`src/rtl/uart_rx_deserializer.sv`:
```
// uart_rx_deserializer: oversampled UART receiver for LSB-first frames with optional parity.
// Define RX_SYNC_EN to put a 2-flop synchronizer on RX_IN (adds 2 clk of latency).
module uart_rx_deserializer #(
    parameter int unsigned DATA_WIDTH     = 8,
    parameter int unsigned PRESCALE_WIDTH = 6
) (
    input  logic                      clk,
    input  logic                      ARSTn,
    input  logic                      RX_IN,
    input  logic                      PAR_EN,
    input  logic                      PAR_TYP,
    input  logic [PRESCALE_WIDTH-1:0] Prescale,
    output logic [DATA_WIDTH-1:0]     P_DATA,
    output logic                      data_valid,
    output logic                      par_err,
    output logic                      stp_err
);

    localparam int unsigned BitCntW = $clog2(DATA_WIDTH + 1);

    typedef enum logic [2:0] {
        StIdle,
        StStart,
        StData,
        StParity,
        StStop
    } state_t;

    state_t                    state_q, state_d;
    logic [PRESCALE_WIDTH-1:0] edge_cnt_q, edge_cnt_d;
    logic [PRESCALE_WIDTH-1:0] presc_q, presc_d;
    logic [BitCntW-1:0]        bit_cnt_q, bit_cnt_d;
    logic                      par_en_q, par_en_d;
    logic                      par_typ_q, par_typ_d;
    logic                      par_bad_q, par_bad_d;
    logic [2:0]                samp_q, samp_d;
    logic [DATA_WIDTH-1:0]     shift_q, shift_d;
    logic [DATA_WIDTH-1:0]     p_data_q, p_data_d;
    logic                      dv_q, dv_d;
    logic                      pe_q, pe_d;
    logic                      se_q, se_d;

    logic                      rx;
    logic [PRESCALE_WIDTH-1:0] prescale_sel;
    logic [PRESCALE_WIDTH-1:0] half;
    logic                      bit_end;
    logic                      in_window;
    logic                      bit_val;
    logic                      start_frame;

`ifdef RX_SYNC_EN
    logic [1:0] rx_sync_q;

    // Reset to idle-high so leaving reset can never look like a start bit.
    always_ff @(posedge clk or negedge ARSTn) begin
        if (!ARSTn) begin
            rx_sync_q <= 2'b11;
        end else begin
            rx_sync_q <= {rx_sync_q[0], RX_IN};
        end
    end

    assign rx = rx_sync_q[1];
`else
    assign rx = RX_IN;
`endif

    // Unsupported ratios fall back to 8.
    always_comb begin
        prescale_sel = PRESCALE_WIDTH'(8);
        if (Prescale == PRESCALE_WIDTH'(16) || Prescale == PRESCALE_WIDTH'(32)) begin
            prescale_sel = Prescale;
        end
    end

    assign half      = presc_q >> 1;
    assign bit_end   = (edge_cnt_q == presc_q - 1'b1);
    assign in_window = (edge_cnt_q == half - 1'b1) || (edge_cnt_q == half) ||
                       (edge_cnt_q == half + 1'b1);
    assign bit_val   = (samp_q[0] & samp_q[1]) | (samp_q[0] & samp_q[2]) |
                       (samp_q[1] & samp_q[2]);

    always_comb begin
        state_d     = state_q;
        edge_cnt_d  = edge_cnt_q;
        presc_d     = presc_q;
        bit_cnt_d   = bit_cnt_q;
        par_en_d    = par_en_q;
        par_typ_d   = par_typ_q;
        par_bad_d   = par_bad_q;
        samp_d      = samp_q;
        shift_d     = shift_q;
        p_data_d    = p_data_q;
        dv_d        = 1'b0;
        pe_d        = 1'b0;
        se_d        = 1'b0;
        start_frame = 1'b0;

        if (state_q != StIdle) begin
            edge_cnt_d = bit_end ? '0 : edge_cnt_q + 1'b1;
            if (in_window) begin
                samp_d = {samp_q[1:0], rx};
            end
        end

        unique case (state_q)
            StIdle: begin
                if (!rx) begin
                    start_frame = 1'b1;
                end
            end
            StStart: begin
                if (bit_end) begin
                    if (bit_val) begin
                        state_d = StIdle;
                    end else begin
                        state_d   = StData;
                        bit_cnt_d = '0;
                    end
                end
            end
            StData: begin
                if (bit_end) begin
                    shift_d   = {bit_val, shift_q[DATA_WIDTH-1:1]};
                    bit_cnt_d = bit_cnt_q + 1'b1;
                    if (bit_cnt_q == BitCntW'(DATA_WIDTH - 1)) begin
                        state_d = par_en_q ? StParity : StStop;
                    end
                end
            end
            StParity: begin
                if (bit_end) begin
                    // Mismatch = received bit differs from XOR(data) (inverted for odd).
                    par_bad_d = bit_val ^ (^shift_q) ^ par_typ_q;
                    state_d   = StStop;
                end
            end
            StStop: begin
                if (bit_end) begin
                    se_d = ~bit_val;
                    pe_d = par_bad_q;
                    if (bit_val && !par_bad_q) begin
                        p_data_d = shift_q;
                        dv_d     = 1'b1;
                    end
                    if (!rx) begin
                        start_frame = 1'b1;
                    end else begin
                        state_d = StIdle;
                    end
                end
            end
            default: begin
                state_d = StIdle;
            end
        endcase

        // Frame configuration is captured once per frame, at the start bit.
        if (start_frame) begin
            state_d    = StStart;
            edge_cnt_d = '0;
            presc_d    = prescale_sel;
            par_en_d   = PAR_EN;
            par_typ_d  = PAR_TYP;
            par_bad_d  = 1'b0;
        end
    end

    always_ff @(posedge clk or negedge ARSTn) begin
        if (!ARSTn) begin
            state_q    <= StIdle;
            edge_cnt_q <= '0;
            presc_q    <= PRESCALE_WIDTH'(8);
            bit_cnt_q  <= '0;
            par_en_q   <= 1'b0;
            par_typ_q  <= 1'b0;
            par_bad_q  <= 1'b0;
            samp_q     <= '1;
            shift_q    <= '0;
            p_data_q   <= '0;
            dv_q       <= 1'b0;
            pe_q       <= 1'b0;
            se_q       <= 1'b0;
        end else begin
            state_q    <= state_d;
            edge_cnt_q <= edge_cnt_d;
            presc_q    <= presc_d;
            bit_cnt_q  <= bit_cnt_d;
            par_en_q   <= par_en_d;
            par_typ_q  <= par_typ_d;
            par_bad_q  <= par_bad_d;
            samp_q     <= samp_d;
            shift_q    <= shift_d;
            p_data_q   <= p_data_d;
            dv_q       <= dv_d;
            pe_q       <= pe_d;
            se_q       <= se_d;
        end
    end

    assign P_DATA     = p_data_q;
    assign data_valid = dv_q;
    assign par_err    = pe_q;
    assign stp_err    = se_q;

`ifndef SYNTHESIS
    // A good word and an error flag describe different frames, never the same one.
    valid_excludes_err: assert property (@(posedge clk) disable iff (!ARSTn)
        !(data_valid && (par_err || stp_err)));
`endif

endmodule

```
`config.mk`:
```
export PLATFORM = ihp-sg13g2
export DESIGN_NAME = uart_rx_deserializer
export DESIGN_NICKNAME = d
export VERILOG_FILES = /design/src/rtl/uart_rx_deserializer.sv
export SDC_FILE = /design/constraint.sdc
export NUM_CORES = 1
export LEC_CHECK = 0
export ABC_AREA = 0
export BUFFER_PORTS_ARGS = -buffer_cell sg13g2_buf_4
export CAP_MARGIN = 20
export CELL_PAD_IN_SITES_DETAIL_PLACEMENT = 0
export CELL_PAD_IN_SITES_GLOBAL_PLACEMENT = 1
export CORE_MARGIN = 24
export CORE_UTILIZATION = 45
export CTS_CLUSTER_SIZE = 7
export DETAILED_ROUTE_END_ITERATION = 16
export PLACE_DENSITY_LB_ADDON = 0.1
export SETUP_SLACK_MARGIN = 0.2
export SYNTH_ARGS = -nofsm -noshare
export SYNTH_HDL_FRONTEND = slang
export SYNTH_SLANG_ARGS = --single-unit
```
`constraint.sdc`:
```
create_clock -name clk -period 1.65 [get_ports clk]
set_clock_uncertainty 0.15 [all_clocks]
set_input_delay 0.0825 -clock clk [delete_from_list [all_inputs] [get_ports clk]]
set_output_delay 0.0825 -clock clk [all_outputs]
set_load 0.01 [all_outputs]
```
### Word level (Yosys, flattened, before mapping)

Cells that the tools add are included.

| storage, ports and cells | value |
|---|---|
| bits in registers | 44 |
| input port bits | 11 |
| logic and storage cells | 96 |
| output and inout port bits | 11 |

| cells by class | value |
|---|---|
| $add $sub $neg | 5 |
| equal/unequal tests | 21 |
| bitwise logic cells | 8 |
| multiplexer cells | 31 |
| reductions and logical operators | 18 |

Operator list:

| kind | number |
|---|---|
| 3-bit 2-to-1 mux | 8 |
| 6-bit 2-to-1 mux | 4 |
| 6-bit equality test | 3 |
| 3-bit != test (second input constant) | 6 |
| 3-bit one-hot mux with 5 select lines | 1 |
| 1-bit 2-to-1 mux | 12 |
| 4-bit 2-to-1 mux | 3 |
| 2-bit != test (second input constant) | 4 |
| 4-bit one-hot mux with 2 select lines | 1 |
| 2-bit nonzero test | 4 |
| 8-bit XOR reduction | 1 |
| 7-bit AND reduction | 1 |
| 5-bit by 1-bit adder with 6-bit output (second input constant) | 1 |
| 6-bit by 1-bit adder with 6-bit output (second input constant) | 1 |
| 3-bit by 2-bit equality test with 1-bit output (second input constant) | 2 |
| 6-bit by 5-bit equality test with 1-bit output | 1 |
| 6-bit by 5-bit equality test with 1-bit output (second input constant) | 1 |
| 6-bit equality test (second input constant) | 1 |
| 2-bit AND reduction | 3 |
| 5-bit by 1-bit subtractor with 6-bit output (second input constant) | 1 |
| 6-bit by 1-bit subtractor with 6-bit output (second input constant) | 1 |
| 4-bit by 1-bit adder with 4-bit output (second input constant) | 1 |
| 4-bit by 3-bit equality test with 1-bit output (second input constant) | 1 |
| 4-bit AND reduction | 1 |
| other kinds (14) | 20 |

### Logic depth before layout (Yosys ltp)

Gate-level depths: netlist of run 1.

| logic depth | value |
|---|---|
| word-level depth | 8 |
| depth in mapped cells | 8 |
| depth with buffers taken out | 6 |

### Least setup slack after synthesis of run 1

OpenSTA, ideal clock, no wires.

| timing path | value |
|---|---|
| path kind | register to register |
| start | register edge_cnt_q[5] |
| end | register shift_q[3] |
| library setup time | 122 ps |
| cell stages (with the launch flop) | 7 |
| path buffers | 1 |
| clock period less this slack | 1488 ps |
| arrival time | 1216 ps |
| required time | 1378 ps |
| path slack | 162 ps |
| cells stage by stage | dfrbpq_1 xor2_1 mux2_1 a21oi_2 or3_1 buf_1 mux2_1 |

| between the ends | value |
|---|---|
| longest elaborated chain between the ends | 2 |

Ends and longest elaborated chain:

| what | line | text |
|---|---|---|
| start, declared | 30 | `logic [PRESCALE_WIDTH-1:0] edge_cnt_q, edge_cnt_d;` |
| start signal, assigned | 186 | `edge_cnt_q <= edge_cnt_d;` |
| 6-bit equality test | 77 | `assign bit_end = (edge_cnt_q == presc_q - 1'b1);` |
| 2-bit AND reduction (no source line) | -- |  |
| end signal, assigned | 193 | `shift_q <= shift_d;` |
| end, declared | 37 | `logic [DATA_WIDTH-1:0] shift_q, shift_d;` |

Every way passes these cells.
A chain may end at the register's enable or synchronous reset.

### Final worst setup path of run 1

| timing path | value |
|---|---|
| start | register edge_cnt_q[3] |
| end | register bit_cnt_q[1] |

| between the ends | value |
|---|---|
| longest elaborated chain between the ends | 3 |
| elaborated cells between the ends (all ways) | 4 |
| classes of those cells | 3 x eq/ne; 1 x reduce/logical |

Ends and longest elaborated chain:

| what | line | text |
|---|---|---|
| 6-bit equality test * | 77 |  |
| 2-bit != test (no source line) | -- |  |
| 4-bit AND reduction (no source line) * | -- |  |
| end signal, assigned | 188 | `bit_cnt_q <= bit_cnt_d;` |
| end, declared | 32 | `logic [BitCntW-1:0] bit_cnt_q, bit_cnt_d;` |

Mark *: on every way between the ends. The rest lies on a longest branch, timed or not.

==> impl_metrics.py, run 1 <==
metrics = {
    "detailed_routing": {
        "avgViaCountPerCell": 5.95,
        "routed.top_layer": "Metal4",
        "wl_per_cell_um": 24.0,
        "vias": 1588,
        "metal3_length_um": 2920,
        "drc": 0,
        "drtIter0Drc": 81,
        "ant_nets": 0,
        "wl_metal4_um": 121,
        "firstDrtPassIters": 4,
        "finalWirelength_um": 6410,
        "wl_metal2_um": 3370,
    },
    "setup_path": {
        "crit_family": "simple AND/OR/NAND/NOR gates",
        "crit_path_end_kind": "register",
        "crit_path_top_delay_cell": "or4_1",
        "r2r_slack_ns": 0.22,
        "crit_path_start_kind": "register",
        "worstPathCellList": "or2_1 > nor4_2 > a21oi_2 > buf_1 > buf_1 > or4_1 > o21ai_1 > o21ai_1",
        "criticalPathCategory": "reg -> reg",
        "crit_buf_inv": 2,
        "critical_path_required_ns": 1.61,
        "cp_max_fo": 5,
        "worstPathArrival_ns": 1.39,
        "cpPeakStageDelay_ns": 0.22,
    },
    "synthesis": {
        "syn-num-nets": 211,
        "postSynthCellCount": 200,
        "synth-seq-area-share": 0.528,
        "yosys.cell_types.count": 31,
        "synth_top_area_frac": 0.528,
        "synth_ff_type": "dfrbpq_1",
        "yosysWarnings": 1,
        "yosys-top-cells-area": "dfrbpq_1 53%, mux2_1 14%, o21ai_1 3.8%, nor2_1 3.4%, xnor2_1 3.4%",
        "synth_area_um2": 3800,
        "synth_seq_cells": 41,
        "yosys.area.top_type": "dfrbpq_1",
        "syn_avg_cell_area_um2": 19.0,
    },
    "power_and_ir_drop": {
        "power_density_nw_per_um2": 601,
        "cell_internal_pwr_w": 0.00210,
        "p_comb_frac": 0.233,
        "switchingPower_w": 0.000661,
        "vdd_drop_max_mv": 3.80,
        "seq_power_share": 0.605,
        "swShare": 0.239,
        "clkPwrFrac": 0.162,
        "leakagePower_nw": 235,
    },
    "timing": {
        "tightest_slew_ns": 0.319,
        "finalCritPeriodShare": 0.866,
        "whs_ns": 0.0381,
        "fin_ws_ns": 0.220,
        "finalHoldViolCount": 0,
        "post-route-min-period_ns": 1.43,
        "rsz0062_at_grt": "yes",
        "tns_ns": 0,
        "drv_fanout": 0,
        "max_freq_mhz": 700,
        "slew_headroom": 0.873,
        "final_max_slew_viol_count": 0,
        "setup_viol": 0,
    },
    "clocking": {
        "tritoncts": "done",
        "cts_sinks": 41,
        "clk_pin_slew_ns": 0.05,
        "htreeDepth": 3,
        "numCtsBuffers": 9,
        "worstSkewPairLatency_ns": 0.23,
        "cts-root-buf": "buf_4",
        "cts_buffer_depth": 2,
    },
    "placed_design": {
        "placed_area_um2": 4170,
        "place_congestion": 0.515,
        "port_buffers": 21,
        "detailedPlace.worstSlack_ns": 0.0181,
        "dp_hpwl_um": 4630,
    },
    "outcome": {
        "status": "completed",
    },
    "floorplan": {
        "taps": 0,
        "die_h_um": 140,
        "die_width_um": 140,
        "std_cell_rows": 23,
        "core_area_um2": 7970,
        "start_util": 0.477,
        "die_area_um2": 19600,
        "io_pins": 22,
    },
    "grt": {
        "grt_start_max_net_pins": 9,
        "grt_usage": 0.0470,
        "grt_overflow": 0,
        "grt_pass1_vias": 1675,
        "antenna_found_initial": 0,
        "grt_pass1_wl_um": 10200,
    },
    "worst_hold_path": {
        "hold_class": "in -> reg",
    },
    "cells_and_area": {
        "num_antenna_cells": 0,
        "nNetsFinal": 273,
        "drive_gt1_frac": 0.176,
        "postLayoutCellArea_um2": 4600,
        "final_core_utilization": 0.578,
        "area_delta_synth_final_pct": 21.0,
    },
    "flow_run": {
        "max_cap_violations": 0,
    },
}
## state kept, by name, indices dropped and copies added (netlist names), 3 cells and up
signal	flops
edge_cnt_q	6
bit_cnt_q	4
P_DATA	8
presc_q	3
state_q	3
samp_q	3
shift_q	8
## layout make-up
class,count,area [um2]
clock inverter,7,38.1
timing repair buffer,57,675
inverter,7,38.1
fill,440,3370
multi-input combinational,146,1710
sequential,41,2010
clock buffer,9,131
## power by group through the flow
stage                     clock [W]  combinational, W  sequential (W)
final                      0.000448          0.000644         0.00167
after floorplan                   0          0.000450         0.00166
after CTS                  0.000465          0.000610         0.00167
after global routing       0.000505          0.000713         0.00169
after global placement            0          0.000563         0.00168
after detailed placement          0          0.000570         0.00169
## worst reg2reg max path: stages (launching register included)
cell      delay [ns]
dfrbpq_1        0.21
or2_1           0.13
nor4_2          0.18
a21oi_2         0.08
buf_1           0.09
buf_1           0.07
or4_1           0.22
o21ai_1         0.12
o21ai_1         0.06
## routing by layer
| metal | track usage | vias up |
|---|---|---|
| Metal3 | 0.0779 | 27 |
| Metal2 | 0.114 | 708 |
| Metal4 | 0 | 0 |
| Metal1 | - | 853 |
| Metal5 | 0 | - |
## synthesized netlist by cell type (2+ instances only)
master / instances
a21o_1: 2
a21oi_1: 7
a22oi_1: 2
and2_1: 2
buf_1: 2
buf_2: 2
buf_4: 2
dfrbpq_1: 41
inv_1: 7
mux2_1: 29
nand2_1: 14
nand2b_1: 5
nand3_1: 9
nand4_1: 2
nor2_1: 18
nor2b_1: 5
nor3_1: 4
nor4_1: 2
o21ai_1: 16
or3_1: 2
or4_1: 3
xnor2_1: 9
xor2_1: 7
## what timing repair did
action	CTS	global route
pin swaps	4	8
hold buffers	6	0
setup buffers	7	6
resized for setup	5	5
hold endpoints to repair	12	0
setup endpoints to repair	27	25
## per-stage QoR
stage                     power (W)  std cells
after CTS                   0.00275        261
after detailed placement    0.00226        232
final                       0.00276        267
after floorplan             0.00211        200
after global routing        0.00291        267
after global placement      0.00225        232
## kinds of logic after synthesis
family / synth area share
xor+xnor: 0.0610
simple gates: 0.172
mux: 0.138
flops: 0.528
buf+inv: 0.0262
compound gates: 0.0749
## worst paths after layout
kind	start	end	depth (start not counted)
setup / recovery	edge_cnt_q[3]	bit_cnt_q[1]	8
hold / removal	Prescale[0]	presc_q[3]	4
setup reg to reg	edge_cnt_q[3]	bit_cnt_q[1]	8
hold reg to reg	par_bad_q	par_err	2
max in group asynchronous	ARSTn	edge_cnt_q[0]	4
min in group asynchronous	ARSTn	par_typ_q	2
## layout by cell type (no fill, tap or decap), drive strengths merged
cell and n:
and2 2, a22oi 2, a221oi 1, xor2 7
and3 1, nor2 18, buf 60, inv 14
o21ai 16, dlygate4sd3 6, nand2 15, nand2b 6
nor2b 5, or4 3, nor4 3, nand3b 1
or2 1, nand3 9, a21o 2, a21oi 8
dfrbpq 41, xnor2 9, nand4 2, or3 2
nor3 4, mux2 29
No activity file was read; power rests on OpenSTA's default activity.
==> inputs of run 2 (changes only) <==
- RECOVER_POWER: not set -> 100
==> impl_metrics.py, run 2 (same netlist as run 1, synthesis figures left out) <==
metrics = {
    "outcome": {
        "status": "completed",
    },
    "flow_run": {
        "max_cap_violations": 0,
    },
    "clocking": {
        "tritoncts": "done",
        "htreeDepth": 3,
        "numCtsBuffers": 9,
        "cts-root-buf": "buf_4",
        "clk_pin_slew_ns": 0.05,
        "cts_sinks": 41,
        "cts_buffer_depth": 2,
        "worstSkewPairLatency_ns": 0.23,
    },
    "worst_hold_path": {
        "hold_path_end": "presc_q[3]",
        "holdPathStages": 4,
        "hold_class": "in -> reg",
        "hold_start": "Prescale[0]",
    },
    "setup_path": {
        "r2r-start": "edge_cnt_q[5]",
        "critical_path_required_ns": 1.62,
        "worstPathArrival_ns": 1.43,
        "crit_path_top_delay_cell": "dfrbpq_1",
        "cpPeakStageDelay_ns": 0.21,
        "r2r-end": "state_q[1]",
        "crit_path_end_kind": "register",
        "cp_max_fo": 4,
        "worst_path_most_repeated_cell": "mux2_1",
        "r2r_slack_ns": 0.19,
        "rr_worst_depth": 7,
        "criticalPathCategory": "reg -> reg",
        "crit_path_start_kind": "register",
        "worstPathCellList": "xor2_1 > mux2_1 > a21oi_2 > buf_1 > nor2_1 > a21oi_1 > mux2_1",
    },
    "timing": {
        "rsz0062_at_grt": "yes",
        "drv_fanout": 0,
        "max_freq_mhz": 683,
        "tns_ns": 0,
        "tightest_slew_ns": 0.278,
        "setup_viol": 0,
        "finalCritPeriodShare": 0.888,
        "slew_headroom": 0.889,
        "post-route-min-period_ns": 1.46,
        "finalHoldViolCount": 0,
        "final_max_slew_viol_count": 0,
    },
    "floorplan": {
        "start_util": 0.477,
        "io_pins": 22,
        "die_area_um2": 19600,
        "die_width_um": 140,
        "die_h_um": 140,
        "core_area_um2": 7970,
        "std_cell_rows": 23,
        "taps": 0,
    },
    "detailed_routing": {
        "vias": 1579,
        "drc": 0,
        "finalWirelength_um": 6410,
        "firstDrtPassIters": 4,
        "metal3_length_um": 2930,
        "drtIter0Drc": 91,
        "wl_per_cell_um": 24.0,
        "avgViaCountPerCell": 5.91,
        "wl_metal2_um": 3400,
        "ant_nets": 0,
        "wl_metal4_um": 83,
    },
    "power_and_ir_drop": {
        "power_density_nw_per_um2": 609,
        "leakagePower_nw": 235,
        "power_w": 0.00276,
        "vdd_drop_max_mv": 3.79,
    },
    "grt": {
        "grt_overflow": 0,
        "grt_pass1_vias": 1675,
        "grt_pass1_wl_um": 10200,
        "antenna_found_initial": 0,
        "grt_start_max_net_pins": 9,
        "grt_usage": 0.0470,
    },
    "placed_design": {
        "port_buffers": 21,
        "placed_area_um2": 4170,
        "place_congestion": 0.515,
        "dp_hpwl_um": 4630,
    },
    "cells_and_area": {
        "mostFrequentLayoutCells": "41 x dfrbpq_1, 34 x buf_1, 29 x mux2_1, 20 x buf_4, 17 x nor2_1",
        "num_antenna_cells": 0,
        "final_common_cell": "dfrbpq_1",
        "nNetsFinal": 273,
        "area_delta_synth_final_pct": 18.9,
        "fill_cells": 452,
        "drive_gt1_frac": 0.101,
        "postLayoutCellArea_um2": 4520,
    },
}
==> run 2: changes by cell type in the layout (fill, tap and decap cells not counted), sizes merged <==
cell,before,now
dlygate4sd2,0,4
buf,60,56
==> run 2: worst max path at each step <==
stage	from	endpoint	slack, ns	cells past startpoint
finish	edge_cnt_q[5]	state_q[1]	0.19	7
global route	edge_cnt_q[5]	P_DATA[5]	0.09	7
CTS	edge_cnt_q[5]	P_DATA[3]	0.17	7
detailed placement	edge_cnt_q[5]	P_DATA[3]	0.02	7
global placement	edge_cnt_q[5]	P_DATA[4]	0.08	7
floorplan	presc_q[5]	P_DATA[0]	0.20	7
==> run 2: report_power, final <==
| group | switching (W) | internal [W] |
|---|---|---|
| clock | 0.000237 | 0.000213 |
| combinational | 0.000315 | 0.000318 |
| sequential | 0.000106 | 0.00157 |
==> run 2: layout make-up <==
cell class / count / area (um2) / area share
clock inverters: 7 / 38.1 / 0.00842
flip-flops and latches: 41 / 2010 / 0.444
clock buffers: 9 / 131 / 0.0289
repair buffers: 57 / 610 / 0.135
inverters: 7 / 38.1 / 0.00842
multi-input cells: 146 / 1700 / 0.375
==> run 2: timing repair <==
action	CTS	global route
hold endpoints to repair	12	0
gates resized for setup	5	5
setup endpoints to repair	27	25
hold buffers	6	0
setup buffers	7	6
pin swaps	4	8
==> run 2: stage by stage <==
step / worst slack (ns) / hold slack, ns / util / instances
floorplan: 0.203 / 0.0295 / - / 200
global placement: 0.0826 / 0.127 / 0.524 / 232
detailed placement: 0.0181 / 0.130 / 0.524 / 232
CTS: 0.171 / 0.0255 / 0.567 / 261
global route: 0.0879 / 0.0357 / 0.567 / 267
finish: 0.185 / 0.0380 / 0.567 / 267
==> run 2: routing by layer <==
metal | part of all wire | GRT usage | vias up
Metal1 | - | - | 854
Metal2 | 0.53 | 0.114 | 706
Metal3 | 0.46 | 0.0779 | 19
Metal4 | 0.013 | 0 | 0
Metal5 | 0 | 0 | -
==> run 2: worst max-delay path, delay by kind of cell (launching register included) <==
kind / cells / cell delay, ns
AND/OR/NAND/NOR: 1 / 0.06
AO/OA/AOI/OAI: 2 / 0.25
buffers and inverters: 1 / 0.10
flip-flops: 1 / 0.21
XOR/XNOR: 1 / 0.18
multiplexers: 2 / 0.40
